[config.mk]
export PLATFORM = ihp-sg13g2
export DESIGN_NAME = processador_multiciclo_param_flat
export DESIGN_NICKNAME = d
export VERILOG_FILES = /design/src/rtl/processador_multiciclo_param_if.sv /design/src/rtl/processador_multiciclo_param.sv /design/src/flat_wrapper.sv
export SDC_FILE = /design/constraint.sdc
export NUM_CORES = 1
export LEC_CHECK = 0
export BUFFER_PORTS_ARGS = -buffer_cell sg13g2_buf_2
export CORE_UTILIZATION = 68
export CTS_BUF_LIST = sg13g2_buf_2
export DETAILED_ROUTE_END_ITERATION = 7
export PLACE_DENSITY = 0.9
export SYNTH_ARGS = -nofsm -noshare
export SYNTH_HDL_FRONTEND = slang
export SYNTH_SLANG_ARGS = --single-unit
[constraint.sdc]
create_clock -name Clock -period 7.65 [get_ports Clock]
set_input_delay 0.3825 -clock Clock [delete_from_list [all_inputs] [get_ports Clock]]
set_output_delay 0.3825 -clock Clock [all_outputs]
set_load 0.01 [all_outputs]
[src/rtl/processador_multiciclo_param_if.sv]
// Bus-side signal bundle of processador_multiciclo_param: instruction/data input,
// start handshake and the debug observation outputs.
interface processador_multiciclo_param_if #(
    parameter int DATA_W = 16
);
    logic [DATA_W-1:0] DIN;
    logic              Run;
    logic              Done;
    logic [DATA_W-1:0] BusWires;
    logic [DATA_W-1:0] Rx_data;
    logic [DATA_W-1:0] Ry_data;

    modport master (
        output DIN,
        output Run,
        input  Done,
        input  BusWires,
        input  Rx_data,
        input  Ry_data
    );

    modport slave (
        input  DIN,
        input  Run,
        output Done,
        output BusWires,
        output Rx_data,
        output Ry_data
    );
endinterface

[src/rtl/processador_multiciclo_param.sv]
// Parametrised multicycle processor: register file, A, G and ALU on one shared bus.
// Optional macro PROC_MULTI_MVNZ_EN turns opcode 111 into mvnz; otherwise it is a NOP.
module processador_multiciclo_param #(
    parameter int DATA_W    = 16,
    parameter int REG_SEL_W = 3
) (
    input  logic                        Clock,
    input  logic                        Resetn,
    processador_multiciclo_param_if.slave bus_if
);
    localparam int NREG = 1 << REG_SEL_W;
    localparam int IR_W = 3 + 2 * REG_SEL_W;

    localparam logic [2:0] OP_MV   = 3'b000;
    localparam logic [2:0] OP_MVI  = 3'b001;
    localparam logic [2:0] OP_ADD  = 3'b010;
    localparam logic [2:0] OP_SUB  = 3'b011;
    localparam logic [2:0] OP_AND  = 3'b100;
    localparam logic [2:0] OP_OR   = 3'b101;
    localparam logic [2:0] OP_SLT  = 3'b110;
    localparam logic [2:0] OP_EXT  = 3'b111;

    typedef enum logic [1:0] {T0, T1, T2, T3} step_t;
    typedef enum logic [1:0] {SRC_NONE, SRC_REG, SRC_G, SRC_DIN} bus_src_t;

    step_t                step_reg, step_next;
    logic [IR_W-1:0]      ir_reg;
    logic [DATA_W-1:0]    a_reg;
    logic [DATA_W-1:0]    g_reg;
    logic [DATA_W-1:0]    regs_reg [NREG];

    logic [2:0]           opcode;
    logic [REG_SEL_W-1:0] x_sel;
    logic [REG_SEL_W-1:0] y_sel;

    bus_src_t             bus_src;
    logic [REG_SEL_W-1:0] bus_reg_sel;
    logic [DATA_W-1:0]    bus_value;
    logic [DATA_W-1:0]    alu_result;
    logic                 ir_load;
    logic                 a_load;
    logic                 g_load;
    logic                 r_write;
    logic                 done;
    logic [NREG-1:0]      write_sel;

    assign opcode = ir_reg[IR_W-1 -: 3];
    assign x_sel  = ir_reg[2*REG_SEL_W-1 -: REG_SEL_W];
    assign y_sel  = ir_reg[REG_SEL_W-1:0];

    // Step register
    always_ff @(posedge Clock or negedge Resetn) begin
        if (!Resetn) begin
            step_reg <= T0;
        end else begin
            step_reg <= step_next;
        end
    end

    // Control: next step, bus source and load enables
    always_comb begin
        step_next   = step_reg;
        bus_src     = SRC_NONE;
        bus_reg_sel = y_sel;
        ir_load     = 1'b0;
        a_load      = 1'b0;
        g_load      = 1'b0;
        r_write     = 1'b0;
        done        = 1'b0;
        case (step_reg)
            T0: begin
                if (bus_if.Run) begin
                    ir_load   = 1'b1;
                    step_next = T1;
                end
            end
            T1: begin
                case (opcode)
                    OP_MV: begin
                        bus_src   = SRC_REG;
                        r_write   = 1'b1;
                        done      = 1'b1;
                        step_next = T0;
                    end
                    OP_MVI: begin
                        bus_src   = SRC_DIN;
                        r_write   = 1'b1;
                        done      = 1'b1;
                        step_next = T0;
                    end
                    OP_EXT: begin
`ifdef PROC_MULTI_MVNZ_EN
                        if (g_reg != '0) begin
                            bus_src = SRC_REG;
                            r_write = 1'b1;
                        end
`endif
                        done      = 1'b1;
                        step_next = T0;
                    end
                    default: begin
                        // ALU ops latch the first operand Rx into A
                        bus_src     = SRC_REG;
                        bus_reg_sel = x_sel;
                        a_load      = 1'b1;
                        step_next   = T2;
                    end
                endcase
            end
            T2: begin
                bus_src   = SRC_REG;
                g_load    = 1'b1;
                step_next = T3;
            end
            T3: begin
                bus_src   = SRC_G;
                r_write   = 1'b1;
                done      = 1'b1;
                step_next = T0;
            end
            default: begin
                step_next = T0;
            end
        endcase
    end

    // Shared bus multiplexer; zero when nothing drives it
    always_comb begin
        bus_value = '0;
        case (bus_src)
            SRC_REG:  bus_value = regs_reg[bus_reg_sel];
            SRC_G:    bus_value = g_reg;
            SRC_DIN:  bus_value = bus_if.DIN;
            default:  bus_value = '0;
        endcase
    end

    always_comb begin
        alu_result = '0;
        case (opcode)
            OP_ADD:  alu_result = a_reg + bus_value;
            OP_SUB:  alu_result = a_reg - bus_value;
            OP_AND:  alu_result = a_reg & bus_value;
            OP_OR:   alu_result = a_reg | bus_value;
            OP_SLT:  alu_result = (a_reg < bus_value) ? DATA_W'(1) : '0;
            default: alu_result = '0;
        endcase
    end

    always_ff @(posedge Clock or negedge Resetn) begin
        if (!Resetn) begin
            ir_reg <= '0;
            a_reg  <= '0;
            g_reg  <= '0;
        end else begin
            if (ir_load) begin
                ir_reg <= bus_if.DIN[IR_W-1:0];
            end
            if (a_load) begin
                a_reg <= bus_value;
            end
            if (g_load) begin
                g_reg <= alu_result;
            end
        end
    end

    genvar gi;
    generate
        for (gi = 0; gi < NREG; gi++) begin : g_wsel
            assign write_sel[gi] = r_write && (x_sel == REG_SEL_W'(gi));
        end
    endgenerate

    always_ff @(posedge Clock or negedge Resetn) begin
        if (!Resetn) begin
            for (int i = 0; i < NREG; i++) begin
                regs_reg[i] <= '0;
            end
        end else begin
            for (int i = 0; i < NREG; i++) begin
                if (write_sel[i]) begin
                    regs_reg[i] <= bus_value;
                end
            end
        end
    end

    assign bus_if.Done     = done;
    assign bus_if.BusWires = bus_value;
    assign bus_if.Rx_data  = regs_reg[x_sel];
    assign bus_if.Ry_data  = regs_reg[y_sel];

endmodule

[src/flat_wrapper.sv]
// flat-port wrapper written by rule: the top's interface ports become plain ports
module processador_multiciclo_param_flat 
#(
    parameter int DATA_W    = 16,
    parameter int REG_SEL_W = 3
)
  (Clock, Resetn, bus_if_DIN, bus_if_Run, bus_if_Done, bus_if_BusWires, bus_if_Rx_data, bus_if_Ry_data);
  processador_multiciclo_param_if #(.DATA_W(DATA_W)) bus_if_i ();
  input  logic Clock;
  input  logic Resetn;
  input wire logic [$bits(bus_if_i.DIN)-1:0] bus_if_DIN;
  input wire logic [$bits(bus_if_i.Run)-1:0] bus_if_Run;
  output wire logic [$bits(bus_if_i.Done)-1:0] bus_if_Done;
  output wire logic [$bits(bus_if_i.BusWires)-1:0] bus_if_BusWires;
  output wire logic [$bits(bus_if_i.Rx_data)-1:0] bus_if_Rx_data;
  output wire logic [$bits(bus_if_i.Ry_data)-1:0] bus_if_Ry_data;
  assign bus_if_i.DIN = bus_if_DIN;
  assign bus_if_i.Run = bus_if_Run;
  assign bus_if_Done = bus_if_i.Done;
  assign bus_if_BusWires = bus_if_i.BusWires;
  assign bus_if_Rx_data = bus_if_i.Rx_data;
  assign bus_if_Ry_data = bus_if_i.Ry_data;
  processador_multiciclo_param #(.DATA_W(DATA_W), .REG_SEL_W(REG_SEL_W)) u_core (.Clock(Clock), .Resetn(Resetn), .bus_if(bus_if_i));
endmodule
# Word level (Yosys, flattened, before mapping)
# Index checks and enable logic that the tools add are counted.
[totals]
reg_bits = 171
in_bits = 19
out_inout_bits = 49
word_cells = 85
[op_classes]
n_addsub = 2
n_lt_le_gt_ge = 4
eq_ne = 21
mux = 28
n_bitwise = 5
reduce_logical = 13
[op_table]
columns = ["op", "count"]
rows = [
  ["binary-select mux 16 bit (select 3 bit)", 3],
  ["2-to-1 mux 16 bit", 6],
  ["one-hot mux 16 bit (5 select lines)", 1],
  ["one-hot mux 16 bit (3 select lines)", 1],
  ["equality test 3 bit, second input constant", 8],
  ["adder 16 bit", 1],
  ["bitwise AND 16 bit", 1],
  ["less-than comparator 16 bit", 1],
  ["OR 16 bit", 1],
  ["subtractor 16 bit", 1],
  ["equality test 3 x 2 -> 1 bit, second input constant", 4],
  ["greater-or-equal comparator 4 bit, second input constant", 3],
  ["NOT 3 -> 4 bit", 3],
  ["equality test 2 bit, second input constant", 4],
  ["logical AND 1 bit", 8],
  ["2-to-1 mux 1 bit", 8],
  ["one-hot mux 2 bit (4 select lines)", 1],
  ["equality test 3 x 1 -> 1 bit, second input constant", 2],
  ["zero test 3 bit", 2],
  ["2-to-1 mux 3 bit", 2],
  ["one-hot mux 2 bit (3 select lines)", 1],
  ["equality test 2 x 1 -> 1 bit, second input constant", 2],
  ["2-to-1 mux 2 bit", 2],
  ["one-hot mux 1 bit (2 select lines)", 2],
  ["5 further kinds", 5],
]

# Longest topological paths before layout
# Gate-level depths: netlist of the first run.
[logic_depth]
depth_word = 12
ltp_mapped = 26
ltp_nobuf = 19

# Worst setup path after synthesis of the first run
# Ideal clock, no wire load.
[synth_timing]
kind = "reg2reg"
startpoint = "register u_core.step_reg[1]"
endpoint = "register u_core.g_reg[11]"
setup_ns = 0.128
t_arrival_ns = 3.023
required_time_ns = 7.522
setup_slack_ns = 4.499
path_stages_with_launch = 24
n_path_buf = 5
synth_period_minus_slack_ns = 3.151
cell_sequence = "dfrbpq_1 > buf_8 > nand2b_2 > nor4_1 > a21o_1 > buf_4 > buf_4 > mux2_1 > a221oi_1 > and2_1 > buf_4 > inv_1 > nand3_1 > nand4_1 > or4_1 > a221oi_1 > a221oi_1 > buf_4 > o21ai_1 > a21o_2 > mux2_1 > xnor2_1 > a22oi_1 > o21ai_1"
[synth_via]
elab_chain_cells = 9
elab_cells_between_ends = 19
classes_between = "2 x add/sub; 6 x eq/ne; 8 x mux; 3 x bitwise"
[synth_lines]
columns = ["item", "line_no", "text"]
rows = [
  ["from (decl)", "processador_multiciclo_param.sv:26", "step_t step_reg, step_next;"],
  ["from (signal assigned)", "processador_multiciclo_param.sv:56", "step_reg <= step_next;"],
  ["equality test 2 x 1 -> 1 bit", "processador_multiciclo_param.sv:70", "case (step_reg)"],
  ["2-to-1 mux 3 bit", "processador_multiciclo_param.sv:70", ""],
  ["NOT 3 -> 4 bit (not written as such)", "processador_multiciclo_param.sv:131", "SRC_REG: bus_value = regs_reg[bus_reg_sel];"],
  ["binary-select mux 16 bit (select 3 bit)", "processador_multiciclo_param.sv:131", ""],
  ["2-to-1 mux 16 bit (not written as such) (2 in series)", "processador_multiciclo_param.sv:131", ""],
  ["one-hot mux 16 bit (3 select lines) (*)", "processador_multiciclo_param.sv:130", "case (bus_src)"],
  ["net bus_if_BusWires[3]", "flat_wrapper.sv:14", "output wire logic [$bits(bus_if_i.BusWires)-1:0] bus_if_BusWires;"],
  ["subtractor 16 bit or adder 16 bit (tied branches)", "processador_multiciclo_param.sv:142, processador_multiciclo_param.sv:141", ""],
  ["one-hot mux 16 bit (5 select lines) (*)", "processador_multiciclo_param.sv:140", "case (opcode)"],
  ["to (signal assigned)", "processador_multiciclo_param.sv:163", "g_reg <= alu_result;"],
  ["to (decl)", "processador_multiciclo_param.sv:29", "logic [DATA_W-1:0] g_reg;"],
]
# Mark *: on every way through the listed nets, which the timed path passes. The rest lies on a longest branch. The select of a mux whose other input is x is not followed.
# A chain may end at the register's enable or synchronous reset.

# Final worst setup path of the first run
[layout_timing]
startpoint = "register u_core.ir_reg[8]"
endpoint = "register u_core.g_reg[13]"
[layout_via]
elab_chain_cells = 11
elab_cells_between_ends = 26
classes_between = "2 x add/sub; 10 x eq/ne; 9 x mux; 3 x bitwise; 2 x reduce/logical"
[layout_lines]
columns = ["item", "line_no", "text"]
rows = [
  ["from (decl)", "processador_multiciclo_param.sv:27", "logic [IR_W-1:0] ir_reg;"],
  ["from (signal assigned)", "processador_multiciclo_param.sv:157", "ir_reg <= bus_if.DIN[IR_W-1:0];"],
  ["equality test 3 x 1 -> 1 bit (tied with other cells)", "processador_multiciclo_param.sv:78", "case (opcode)"],
  ["OR reduction 3 bit (no source line)", "-", ""],
  ["2-to-1 mux 3 bit", "processador_multiciclo_param.sv:78", ""],
  ["2-to-1 mux 3 bit", "processador_multiciclo_param.sv:70", ""],
  ["NOT 3 -> 4 bit (not written as such)", "processador_multiciclo_param.sv:131", ""],
  ["binary-select mux 16 bit (select 3 bit)", "processador_multiciclo_param.sv:131", ""],
  ["2-to-1 mux 16 bit (not written as such) (2 in series)", "processador_multiciclo_param.sv:131", ""],
  ["one-hot mux 16 bit (3 select lines)", "processador_multiciclo_param.sv:130", ""],
  ["subtractor 16 bit (tied with other cells)", "processador_multiciclo_param.sv:142", "OP_SUB: alu_result = a_reg - bus_value;"],
  ["one-hot mux 16 bit (5 select lines) (*)", "processador_multiciclo_param.sv:140", ""],
]
# Mark *: on every way between the ends. The rest lies on a longest branch, timed or not. The select of a mux whose other input is x is not followed.

==> results.sh, run 1 <==
export IMPL_dieHeight_um=212
export IMPL_nWellTaps=0
export IMPL_rsz0062_at_grt="false"
export IMPL_cts_made_buffers=49
export IMPL_parity_gate_share_of_the_synthesized_area_counting_xor_and_xnor_cells=0.0185
export IMPL_num_vias=11002
export IMPL_netlist_cell_type_count=39
export IMPL_final_setup_viol_count=0
export IMPL_clk_pin_slew_ns=0.08
export IMPL_count_of_buffers_added_by_post_cts_timing_repair_for_setup=0
export IMPL_drv_max_cap_violation_count=0
export IMPL_postCtsHoldBufs=0
export IMPL_drt_wl_total_mm=49.7
export IMPL_cts_resized=0
export IMPL_route_detailed_wl_per_inst_um=35.3
export IMPL_htreeDepth=5
export IMPL_layout_cells_non_filler=1409
export IMPL_fin_crit_sh=0.621
export IMPL_post_route_util=0.729
export IMPL_ff_to_ff_path_depth=23
export IMPL_synth_compound_gate_area_share=0.154
export IMPL_dp_final_hpwl_mm=37.8
export IMPL_cts_path_max_buffers=3
export IMPL_crit_path_max_fanout=8
export IMPL_grt_overflow_total=0
export IMPL_drtPass1Iterations=5
export IMPL_grt_pass1_wl_mm=75.9
export IMPL_number_of_i_o_pins=68
export IMPL_drt_first_iter_violations=1007
export IMPL_post_synth_cell_area_avg_um2=16.9
export IMPL_grtUsageTotal=0.146
export IMPL_ant_nets=0
export IMPL_synth_cells_most_frequent="sg13g2_dfrbpq_1 (171), sg13g2_a21oi_1 (163), sg13g2_nor2_1 (158)"
export IMPL_dp_cells=1349
export IMPL_setup_total_negative_slack_ns=0
export IMPL_floorplan_initialDensity=0.692
export IMPL_violations_in_the_final_reports="fanout limit"
export IMPL_number_of_global_route_vias_before_repair=10466
export IMPL_root_buffer="sg13g2_buf_2"
export IMPL_antenna_found_initial=0
export IMPL_finalCriticalPeriod_ns=4.75
export IMPL_cts_num_sinks=171
export IMPL_slew_headroom=0.704
export IMPL_grt_start_max_net_pins=17
export IMPL_yosys_warnings=1
export IMPL_seq_area_frac_synth=0.395
export IMPL_synth_cells=1256
export IMPL_io_buffers=67
export IMPL_layout_drive_gt1_share=0.0901
export IMPL_cts_tree="done"
export IMPL_fp_dieArea_um2=44700
export IMPL_core_area_um2=30600
export IMPL_number_of_nets_in_the_synthesized_netlist=1275
export IMPL_hold_class="input port to flop"
export IMPL_report_final_hold_viol_count=0
export IMPL_timing_max_transition_violations_final=0
export IMPL_status="finished, violations left"
export IMPL_max_freq_mhz=210
export IMPL_combinational_family_with_the_most_area_after_synthesis="multiplexers"
export IMPL_floorplan_rows=46
export IMPL_synth_largest_area_cell="sg13g2_dfrbpq_1"
export IMPL_holdPathStages=3
export IMPL_worst_clock_skew_ns=0.0323
export IMPL_synth_area_top_cells="sg13g2_dfrbpq_1 (40%), sg13g2_mux4_1 (16%), sg13g2_a21oi_1 (7.0%)"
export IMPL_data_required_time_of_the_critical_path_ns=8.00
export IMPL_gp_routability_congestion=0.531
export IMPL_setup_ws_ns=2.90
export IMPL_ys_ff_latch=171
export IMPL_worst_skew_pair_late_latency_ns=0.48
export IMPL_finish_net_count=1419
export IMPL_largest_register_ff_count=128
export IMPL_synth_cell_area_um2=21200
export IMPL_crit_arrival_ns=5.10
export IMPL_placement_stage_worst_setup_slack_ns=3.10
export IMPL_die_x_um=212
export IMPL_route_detailed_vias_per_inst=7.81
export IMPL_fanout_violations=1
export IMPL_timing_worst_setup_path_type="flop to flop"
export IMPL_detail_route_drc_violations=0
export IMPL_area_growth_pct=5.38
export IMPL_antenna_cells=0
export IMPL_yosys_area_share_simple=0.154
export IMPL_yosys_mux_area_fraction=0.211
export IMPL_max_slew_worst_pin_slew_ns=0.742
export IMPL_yosys_area_top_type_share=0.395
export IMPL_cp_start_kind="flop"
export IMPL_ys_dominant_reg_cell="sg13g2_dfrbpq_1"
export IMPL_yosys_cell_count_top_type="sg13g2_dfrbpq_1"
export IMPL_end_kind="flop"
-- worst paths after layout --
| check | slack (ns) | end | startpoint |
|---|---|---|---|
| max | 2.90 | u_core.g_reg[13] | u_core.ir_reg[8] |
| min | 0.09 | u_core.ir_reg[6] | bus_if_DIN[6] |
| max reg2reg | 2.90 | u_core.g_reg[13] | u_core.ir_reg[8] |
| min reg2reg | 0.30 | u_core.g_reg[11] | u_core.g_reg[11] |
| max in group asynchronous | 6.35 | u_core.regs_reg[72] | Resetn |
| min in group asynchronous | 0.16 | u_core.ir_reg[3] | Resetn |
-- critical path: stages, from the launching register on --
cell	delay, ns
sg13g2_dfrbpq_1	0.20
sg13g2_buf_1	0.15
sg13g2_and3_2	0.20
sg13g2_or3_1	0.10
sg13g2_buf_1	0.17
sg13g2_a21o_1	0.30
sg13g2_buf_1	0.25
sg13g2_buf_1	0.22
sg13g2_buf_1	0.33
sg13g2_mux2_1	0.25
sg13g2_a221oi_1	0.30
sg13g2_and2_1	0.25
sg13g2_inv_1	0.14
sg13g2_nand3_1	0.08
sg13g2_nand4_1	0.11
sg13g2_or4_1	0.25
sg13g2_a221oi_1	0.20
sg13g2_a221oi_1	0.25
sg13g2_o21ai_1	0.24
sg13g2_a221oi_1	0.14
sg13g2_o21ai_1	0.16
sg13g2_and2_1	0.12
sg13g2_a221oi_1	0.07
sg13g2_o21ai_1	0.10
-- kinds of logic (layout without fill, tap and decap cells) --
family / after synthesis / in the layout
AND/OR/NAND/NOR: 398 / 398
AO/OA/AOI/OAI: 330 / 330
flip-flops: 171 / 171
multiplexers: 147 / 147
XOR/XNOR: 27 / 27
buffers and inverters: 183 / 336
-- per-layer routing --
layer	GRT usage	vias up	routed length, um
Metal5	0	-	180
Metal4	0.0136	18	5450
Metal3	0.214	784	20900
Metal2	0.374	5180	23200
Metal1	-	5020	-
-- layout by cell type, fill, tap and decap left out, types with 2 or more instances in the layout --
cell type        count
sg13g2_and2_1       18
sg13g2_nand2_1     107
sg13g2_nor2_1      158
sg13g2_or2_1        11
sg13g2_a21oi_1     163
sg13g2_mux2_1       57
sg13g2_or4_1         3
sg13g2_xor2_1        8
sg13g2_a21o_1       12
sg13g2_a221oi_1     35
sg13g2_nand4_1       8
sg13g2_nor4_2        2
sg13g2_a21o_2        2
sg13g2_mux4_1       90
sg13g2_and3_1        2
sg13g2_xnor2_1      19
sg13g2_and4_1        3
sg13g2_nor3_1       14
sg13g2_nor2b_1      14
sg13g2_a22oi_1      15
sg13g2_or3_1         4
sg13g2_buf_1       160
sg13g2_nand3_1      23
sg13g2_inv_1        58
sg13g2_nand3b_1      3
sg13g2_buf_2       116
sg13g2_o21ai_1     102
sg13g2_dfrbpq_1    171
sg13g2_nor4_1       10
sg13g2_nand2b_1     14
-- cell type report --
type	count	area, um2
fill	1329	8310
multi-input combinational	902	11400
clock inverter	11	59.9
sequential	171	8380
timing repair buffer	227	1770
inverter	49	274
clock buffer	49	445
-- per-stage QoR --
stage	hold WS, ns	instance area [um2]
2_1_floorplan	0.262	21200
3_3_place_gp	0.272	21800
3_5_place_dp	0.277	21800
4_1_cts	0.0795	22300
5_1_grt	0.0269	22300
6_report	0.0905	22300
Power of run 1 is not shown: default switching activity piles up to over one toggle a cycle in this logic, so the estimate is an artifact.
==> run 2: changes to the inputs <==
--- a/config.mk
+++ b/config.mk
@@ -6,10 +6,10 @@
 export NUM_CORES = 1
 export LEC_CHECK = 0
 export BUFFER_PORTS_ARGS = -buffer_cell sg13g2_buf_2
-export CORE_UTILIZATION = 68
+export CORE_UTILIZATION = 57
 export CTS_BUF_LIST = sg13g2_buf_2
 export DETAILED_ROUTE_END_ITERATION = 7
-export PLACE_DENSITY = 0.9
+export PLACE_DENSITY = 0.8
 export SYNTH_ARGS = -nofsm -noshare
 export SYNTH_HDL_FRONTEND = slang
 export SYNTH_SLANG_ARGS = --single-unit
==> constraint.sdc (replaced) <==
create_clock -name Clock -period 4.2 [get_ports Clock]
set_input_delay 0.21 -clock Clock [delete_from_list [all_inputs] [get_ports Clock]]
set_output_delay 0.21 -clock Clock [all_outputs]
set_load 0.01 [all_outputs]
==> run 2 against run 1 <==
Net effect: the run still ends with fanout limit unresolved; largest cell class unchanged; utilization down 11 points; die area up 16%; register-to-register slack worse by 2.6 ns; critical path type unchanged.
==> results.sh, run 2 (same netlist as run 1, synthesis figures left out) <==
export IMPL_setup_total_negative_slack_ns=0
export IMPL_largest_register_ff_count=128
export IMPL_violations_in_the_final_reports="fanout limit"
export IMPL_fp_dieArea_um2=51900
export IMPL_route_detailed_wl_per_inst_um=32.9
export IMPL_number_of_global_route_vias_before_repair=10218
export IMPL_end_kind="flop"
export IMPL_crit_arrival_ns=4.21
export IMPL_ant_nets=0
export IMPL_rsz0062_at_grt="false"
export IMPL_cts_tree="done"
export IMPL_worst_path_largest_cell_delay_ns=0.41
export IMPL_htreeDepth=5
export IMPL_max_freq_mhz=258
export IMPL_floorplan_rows=50
export IMPL_max_slew_worst_pin_slew_ns=0.709
export IMPL_number_of_i_o_pins=68
export IMPL_antenna_found_initial=0
export IMPL_ff_to_ff_path_depth=19
export IMPL_cts_made_buffers=49
export IMPL_final_common_cell="sg13g2_buf_1"
export IMPL_post_route_util=0.622
export IMPL_grt_start_max_net_pins=17
export IMPL_grt_overflow_total=0
export IMPL_drt_first_iter_violations=884
export IMPL_fanout_violations=1
export IMPL_drv_max_cap_violation_count=0
export IMPL_cts_num_sinks=171
export IMPL_dp_cells=1357
export IMPL_status="finished, violations left"
export IMPL_io_buffers=67
export IMPL_core_area_um2=36400
export IMPL_cp_start_kind="flop"
export IMPL_cts_path_max_buffers=3
export IMPL_reg2reg_setup_slack_ns=0.33
export IMPL_critical_path_cell_chain="and3_2 -> or3_1 -> mux2_1 -> buf_2 -> buf_1 -> mux4_1 -> mux2_1 -> a221oi_1 -> buf_1 -> inv_1 -> a221oi_1 -> nor4_2 -> a21oi_1 -> or3_1 -> a21oi_1 -> nand2b_1 -> mux2_1 -> a221oi_1 -> nand2_1"
export IMPL_nWellTaps=0
export IMPL_num_vias=10647
export IMPL_area_growth_pct=6.81
export IMPL_die_x_um=228
export IMPL_route_detailed_vias_per_inst=7.41
export IMPL_clk_pin_slew_ns=0.10
export IMPL_layout_cells_non_filler=1436
export IMPL_fillCellCount=1858
export IMPL_floorplan_initialDensity=0.582
export IMPL_critical_path_buf_inv_count=4
export IMPL_detail_route_drc_violations=0
export IMPL_dp_final_hpwl_mm=36.0
export IMPL_dieHeight_um=228
export IMPL_mostFrequentLayoutCells="sg13g2_buf_1 (172), sg13g2_dfrbpq_1 (171), sg13g2_a21oi_1 (163)"
export IMPL_final_setup_viol_count=0
export IMPL_grt_pass1_wl_mm=72.9
export IMPL_drtPass1Iterations=5
export IMPL_cpMaxStageDelayCell="sg13g2_buf_1"
export IMPL_crit_start="u_core.ir_reg[6]"
export IMPL_antenna_cells=0
export IMPL_slew_headroom=0.717
export IMPL_critPathCapture="u_core.g_reg[15]"
export IMPL_crit_reg2reg_launch="u_core.ir_reg[6]"
export IMPL_worst_skew_pair_late_latency_ns=0.48
export IMPL_grtUsageTotal=0.120
export IMPL_gp_routability_congestion=0.495
export IMPL_layout_drive_gt1_share=0.0912
export IMPL_worst_clock_skew_ns=0.0381
export IMPL_finish_net_count=1446
export IMPL_placement_stage_worst_setup_slack_ns=0.369
export IMPL_report_final_hold_viol_count=0
export IMPL_cts_resized=0
export IMPL_data_required_time_of_the_critical_path_ns=4.54
export IMPL_crit_cells=19
export IMPL_setup_ws_ns=0.328
export IMPL_timing_worst_setup_path_type="flop to flop"
export IMPL_cp_top_delay_family="buffers and inverters"
export IMPL_drt_wl_total_mm=47.2
export IMPL_fin_crit_sh=0.922
export IMPL_root_buffer="sg13g2_buf_2"
export IMPL_timing_max_transition_violations_final=0
export IMPL_finalCriticalPeriod_ns=3.87
export IMPL_hold_class="input port to flop"
export IMPL_rr_endpoint="u_core.g_reg[15]"
export IMPL_crit_path_max_fanout=8
run 2: cell types whose count changed in the layout (fill, tap and decap cells not counted):
cell	delta
sg13g2_buf_1	+12
sg13g2_dlygate4sd3_1	+11
sg13g2_buf_2	+4
run 2: worst reg2reg max path, stage by stage (launching register included):
cell             delay, ns
sg13g2_dfrbpq_1       0.29
sg13g2_and3_2         0.16
sg13g2_or3_1          0.25
sg13g2_mux2_1         0.24
sg13g2_buf_2          0.25
sg13g2_buf_1          0.41
sg13g2_mux4_1         0.34
sg13g2_mux2_1         0.14
sg13g2_a221oi_1       0.21
sg13g2_buf_1          0.22
sg13g2_inv_1          0.14
sg13g2_a221oi_1       0.21
sg13g2_nor4_2         0.11
sg13g2_a21oi_1        0.09
sg13g2_or3_1          0.14
sg13g2_a21oi_1        0.05
sg13g2_nand2b_1       0.17
sg13g2_mux2_1         0.16
sg13g2_a221oi_1       0.09
sg13g2_nand2_1        0.07
run 2: layer usage:
layer	track usage	wire (um)	part of all wire	up-vias
Metal2	0.305	23700	0.50	5066
Metal4	0.00421	2900	0.061	7
Metal1	-	-	-	5067
Metal3	0.184	20500	0.44	507
Metal5	0	67	0.0014	-
run 2: area by class of cell:
class,instances,area [um2],share of cell area
clock inverters,11,59.9,0.00265
flip-flops and latches,171,8380,0.370
repair buffers,254,2070,0.0916
multi-input cells,902,11400,0.504
inverters,49,274,0.0121
clock buffers,49,445,0.0196
run 2: what timing repair did:
action / CTS / global route
hold endpoints to repair: 13 / 0
setup endpoints to repair: 0 / 1
hold buffers: 11 / 0
setup buffers: 0 / 8
run 2: through the flow:
stage          hold slack, ns  cell area (um2)
6_report                0.127            22600
5_1_grt                0.0873            22600
4_1_cts                 0.115            22600
3_5_place_dp            0.281            21900
3_3_place_gp            0.277            21900
2_1_floorplan           0.262            21200
run 2: worst min path at each step:
stage	end	from	slack (ns)	cells past startpoint
2_1_floorplan	u_core.g_reg[1]	u_core.g_reg[1]	0.26	2
3_3_place_gp	u_core.a_reg[6]	u_core.a_reg[6]	0.28	2
3_5_place_dp	u_core.g_reg[5]	u_core.g_reg[5]	0.28	2
4_1_cts	u_core.a_reg[14]	bus_if_DIN[14]	0.12	3
5_1_grt	u_core.a_reg[14]	bus_if_DIN[14]	0.09	3
6_report	u_core.a_reg[14]	bus_if_DIN[14]	0.13	3
Power of run 2 is left out for the same reason.
==> run 3: changes to the inputs <==
--- a/config.mk
+++ b/config.mk
@@ -10,6 +10,7 @@
 export CTS_BUF_LIST = sg13g2_buf_2
 export DETAILED_ROUTE_END_ITERATION = 7
 export PLACE_DENSITY = 0.8
+export SKIP_CTS_REPAIR_TIMING = 1
 export SYNTH_ARGS = -nofsm -noshare
 export SYNTH_HDL_FRONTEND = slang
 export SYNTH_SLANG_ARGS = --single-unit
==> constraint.sdc (replaced) <==
create_clock -name Clock -period 3.4 [get_ports Clock]
set_input_delay 0.17 -clock Clock [delete_from_list [all_inputs] [get_ports Clock]]
set_output_delay 0.17 -clock Clock [all_outputs]
set_load 0.01 [all_outputs]
==> run 3 against run 2 <==
Net effect: critical path depth increased by 11; first-iteration DRC count increased by 2.0%; clock-buffer cell count unchanged; final cell count up 5.0%; clock skew is 0.013 ns lower; worst setup slack worse by 0.31 ns; via count increased by 2.6%; routed wire length increased by 2.2%; non-clock buffer count is 72 higher; utilization rose by 1.8 points; the flow still finishes with violations (fanout limit).
==> results.sh, run 3 (same netlist as run 1, synthesis figures left out) <==
export IMPL_num_vias=10926
export IMPL_max_freq_mhz=296
export IMPL_drv_max_cap_violation_count=0
export IMPL_largest_register_ff_count=128
export IMPL_slew_headroom=0.672
export IMPL_finalCriticalPeriod_ns=3.38
export IMPL_cts_made_buffers=49
export IMPL_antenna_cells=0
export IMPL_antenna_found_initial=0
export IMPL_drt_wl_total_mm=48.2
export IMPL_report_final_hold_viol_count=0
export IMPL_ant_nets=0
export IMPL_metal3RoutedLength_mm=20.4
export IMPL_timing_max_transition_violations_final=0
export IMPL_dieHeight_um=228
export IMPL_root_buffer="sg13g2_buf_2"
export IMPL_cpMaxStageDelayCell="sg13g2_or3_1"
export IMPL_dp_final_hpwl_mm=36.6
export IMPL_number_of_i_o_pins=68
export IMPL_die_x_um=228
export IMPL_drtPass1Iterations=5
export IMPL_reg2reg_setup_slack_ns=0.02
export IMPL_grtUsageTotal=0.118
export IMPL_fin_crit_sh=0.994
export IMPL_htreeDepth=5
export IMPL_route_detailed_wl_per_inst_um=32.0
export IMPL_cts_tree="done"
export IMPL_grt_start_max_net_pins=17
export IMPL_nWellTaps=0
export IMPL_area_growth_pct=9.95
export IMPL_cp_start_kind="flop"
export IMPL_final_common_cell="sg13g2_buf_1"
export IMPL_gp_routability_congestion=0.479
export IMPL_drt_metal2_wl_mm=24.5
export IMPL_cts_path_max_buffers=3
export IMPL_rsz0062_at_grt="true"
export IMPL_worst_skew_pair_late_latency_ns=0.46
export IMPL_floorplan_initialDensity=0.582
export IMPL_number_of_global_route_vias_before_repair=10087
export IMPL_fin_worst_hold_slack_ns=0.122
export IMPL_crit_arrival_ns=3.70
export IMPL_layout_drive_gt1_share=0.108
export IMPL_cts_num_sinks=171
export IMPL_hold_class="input port to flop"
export IMPL_status="finished, violations left"
export IMPL_setup_ws_ns=0.0221
export IMPL_fanout_violations=1
export IMPL_end_kind="flop"
export IMPL_crit_path_max_fanout=5
export IMPL_finish_net_count=1518
export IMPL_final_setup_viol_count=0
export IMPL_fp_dieArea_um2=51900
export IMPL_drt_first_iter_violations=902
export IMPL_grt_pass1_wl_mm=71.9
export IMPL_data_required_time_of_the_critical_path_ns=3.72
export IMPL_max_slew_worst_pin_slew_ns=0.824
export IMPL_timing_worst_setup_path_type="flop to flop"
export IMPL_worst_clock_skew_ns=0.0255
export IMPL_io_buffers=67
export IMPL_most_used_cell_cp="sg13g2_buf_1"
export IMPL_core_area_um2=36400
export IMPL_critical_path_buf_inv_count=18
export IMPL_floorplan_rows=50
export IMPL_violations_in_the_final_reports="fanout limit"
export IMPL_route_detailed_vias_per_inst=7.25
export IMPL_grt_overflow_total=0
export IMPL_worst_path_largest_cell_delay_ns=0.22
export IMPL_clk_pin_slew_ns=0.06
export IMPL_placement_stage_worst_setup_slack_ns=-0.0819
export IMPL_cp_top_delay_family="buffers and inverters"
export IMPL_metal4_length_mm=3.34
export IMPL_mostFrequentLayoutCells="sg13g2_buf_1 (224), sg13g2_dfrbpq_1 (171), sg13g2_a21oi_1 (162)"
export IMPL_detail_route_drc_violations=0
-- run 3: metrics by stage --
stage           util  cell area, um2  TNS, ns  cells
2_1_floorplan      -           21200        0   1256
3_3_place_gp   0.606           22100  -0.0328   1380
3_5_place_dp   0.606           22100   -0.151   1380
4_1_cts        0.620           22600   -0.290   1440
5_1_grt        0.640           23300   -0.801   1508
6_report       0.640           23300        0   1508
-- run 3: per-layer routing --
layer	up-vias	part of all wire	global-route usage
Metal5	-	0.0012	0
Metal4	7	0.069	0.00227
Metal3	518	0.42	0.180
Metal2	5195	0.51	0.302
Metal1	5206	-	-
-- run 3: final timing paths --
check                                    from                  end  cells past startpoint
max                        u_core.step_reg[1]      u_core.g_reg[3]                     30
min                            bus_if_DIN[12]     u_core.a_reg[12]                      4
max reg2reg                u_core.step_reg[1]      u_core.g_reg[3]                     30
min reg2reg                   u_core.g_reg[5]      u_core.g_reg[5]                      2
max in group asynchronous              Resetn  u_core.regs_reg[61]                      6
min in group asynchronous              Resetn     u_core.a_reg[10]                      2
-- run 3: final cells by class --
cell class              instances  area (um2)
clock buffers                  49         445
clock inverters                11        59.9
flip-flops and latches        171        8380
inverters                      49         276
fillers                      1770       13100
repair buffers                326        2680
multi-input cells             902       11500
-- run 3: worst min-delay path, cell delays in order --
cell and delay, ns:
sg13g2_buf_2 0.06, sg13g2_a221oi_1 0.08, sg13g2_buf_1 0.11, sg13g2_o21ai_1 0.09
Power of run 3 is left out for the same reason.
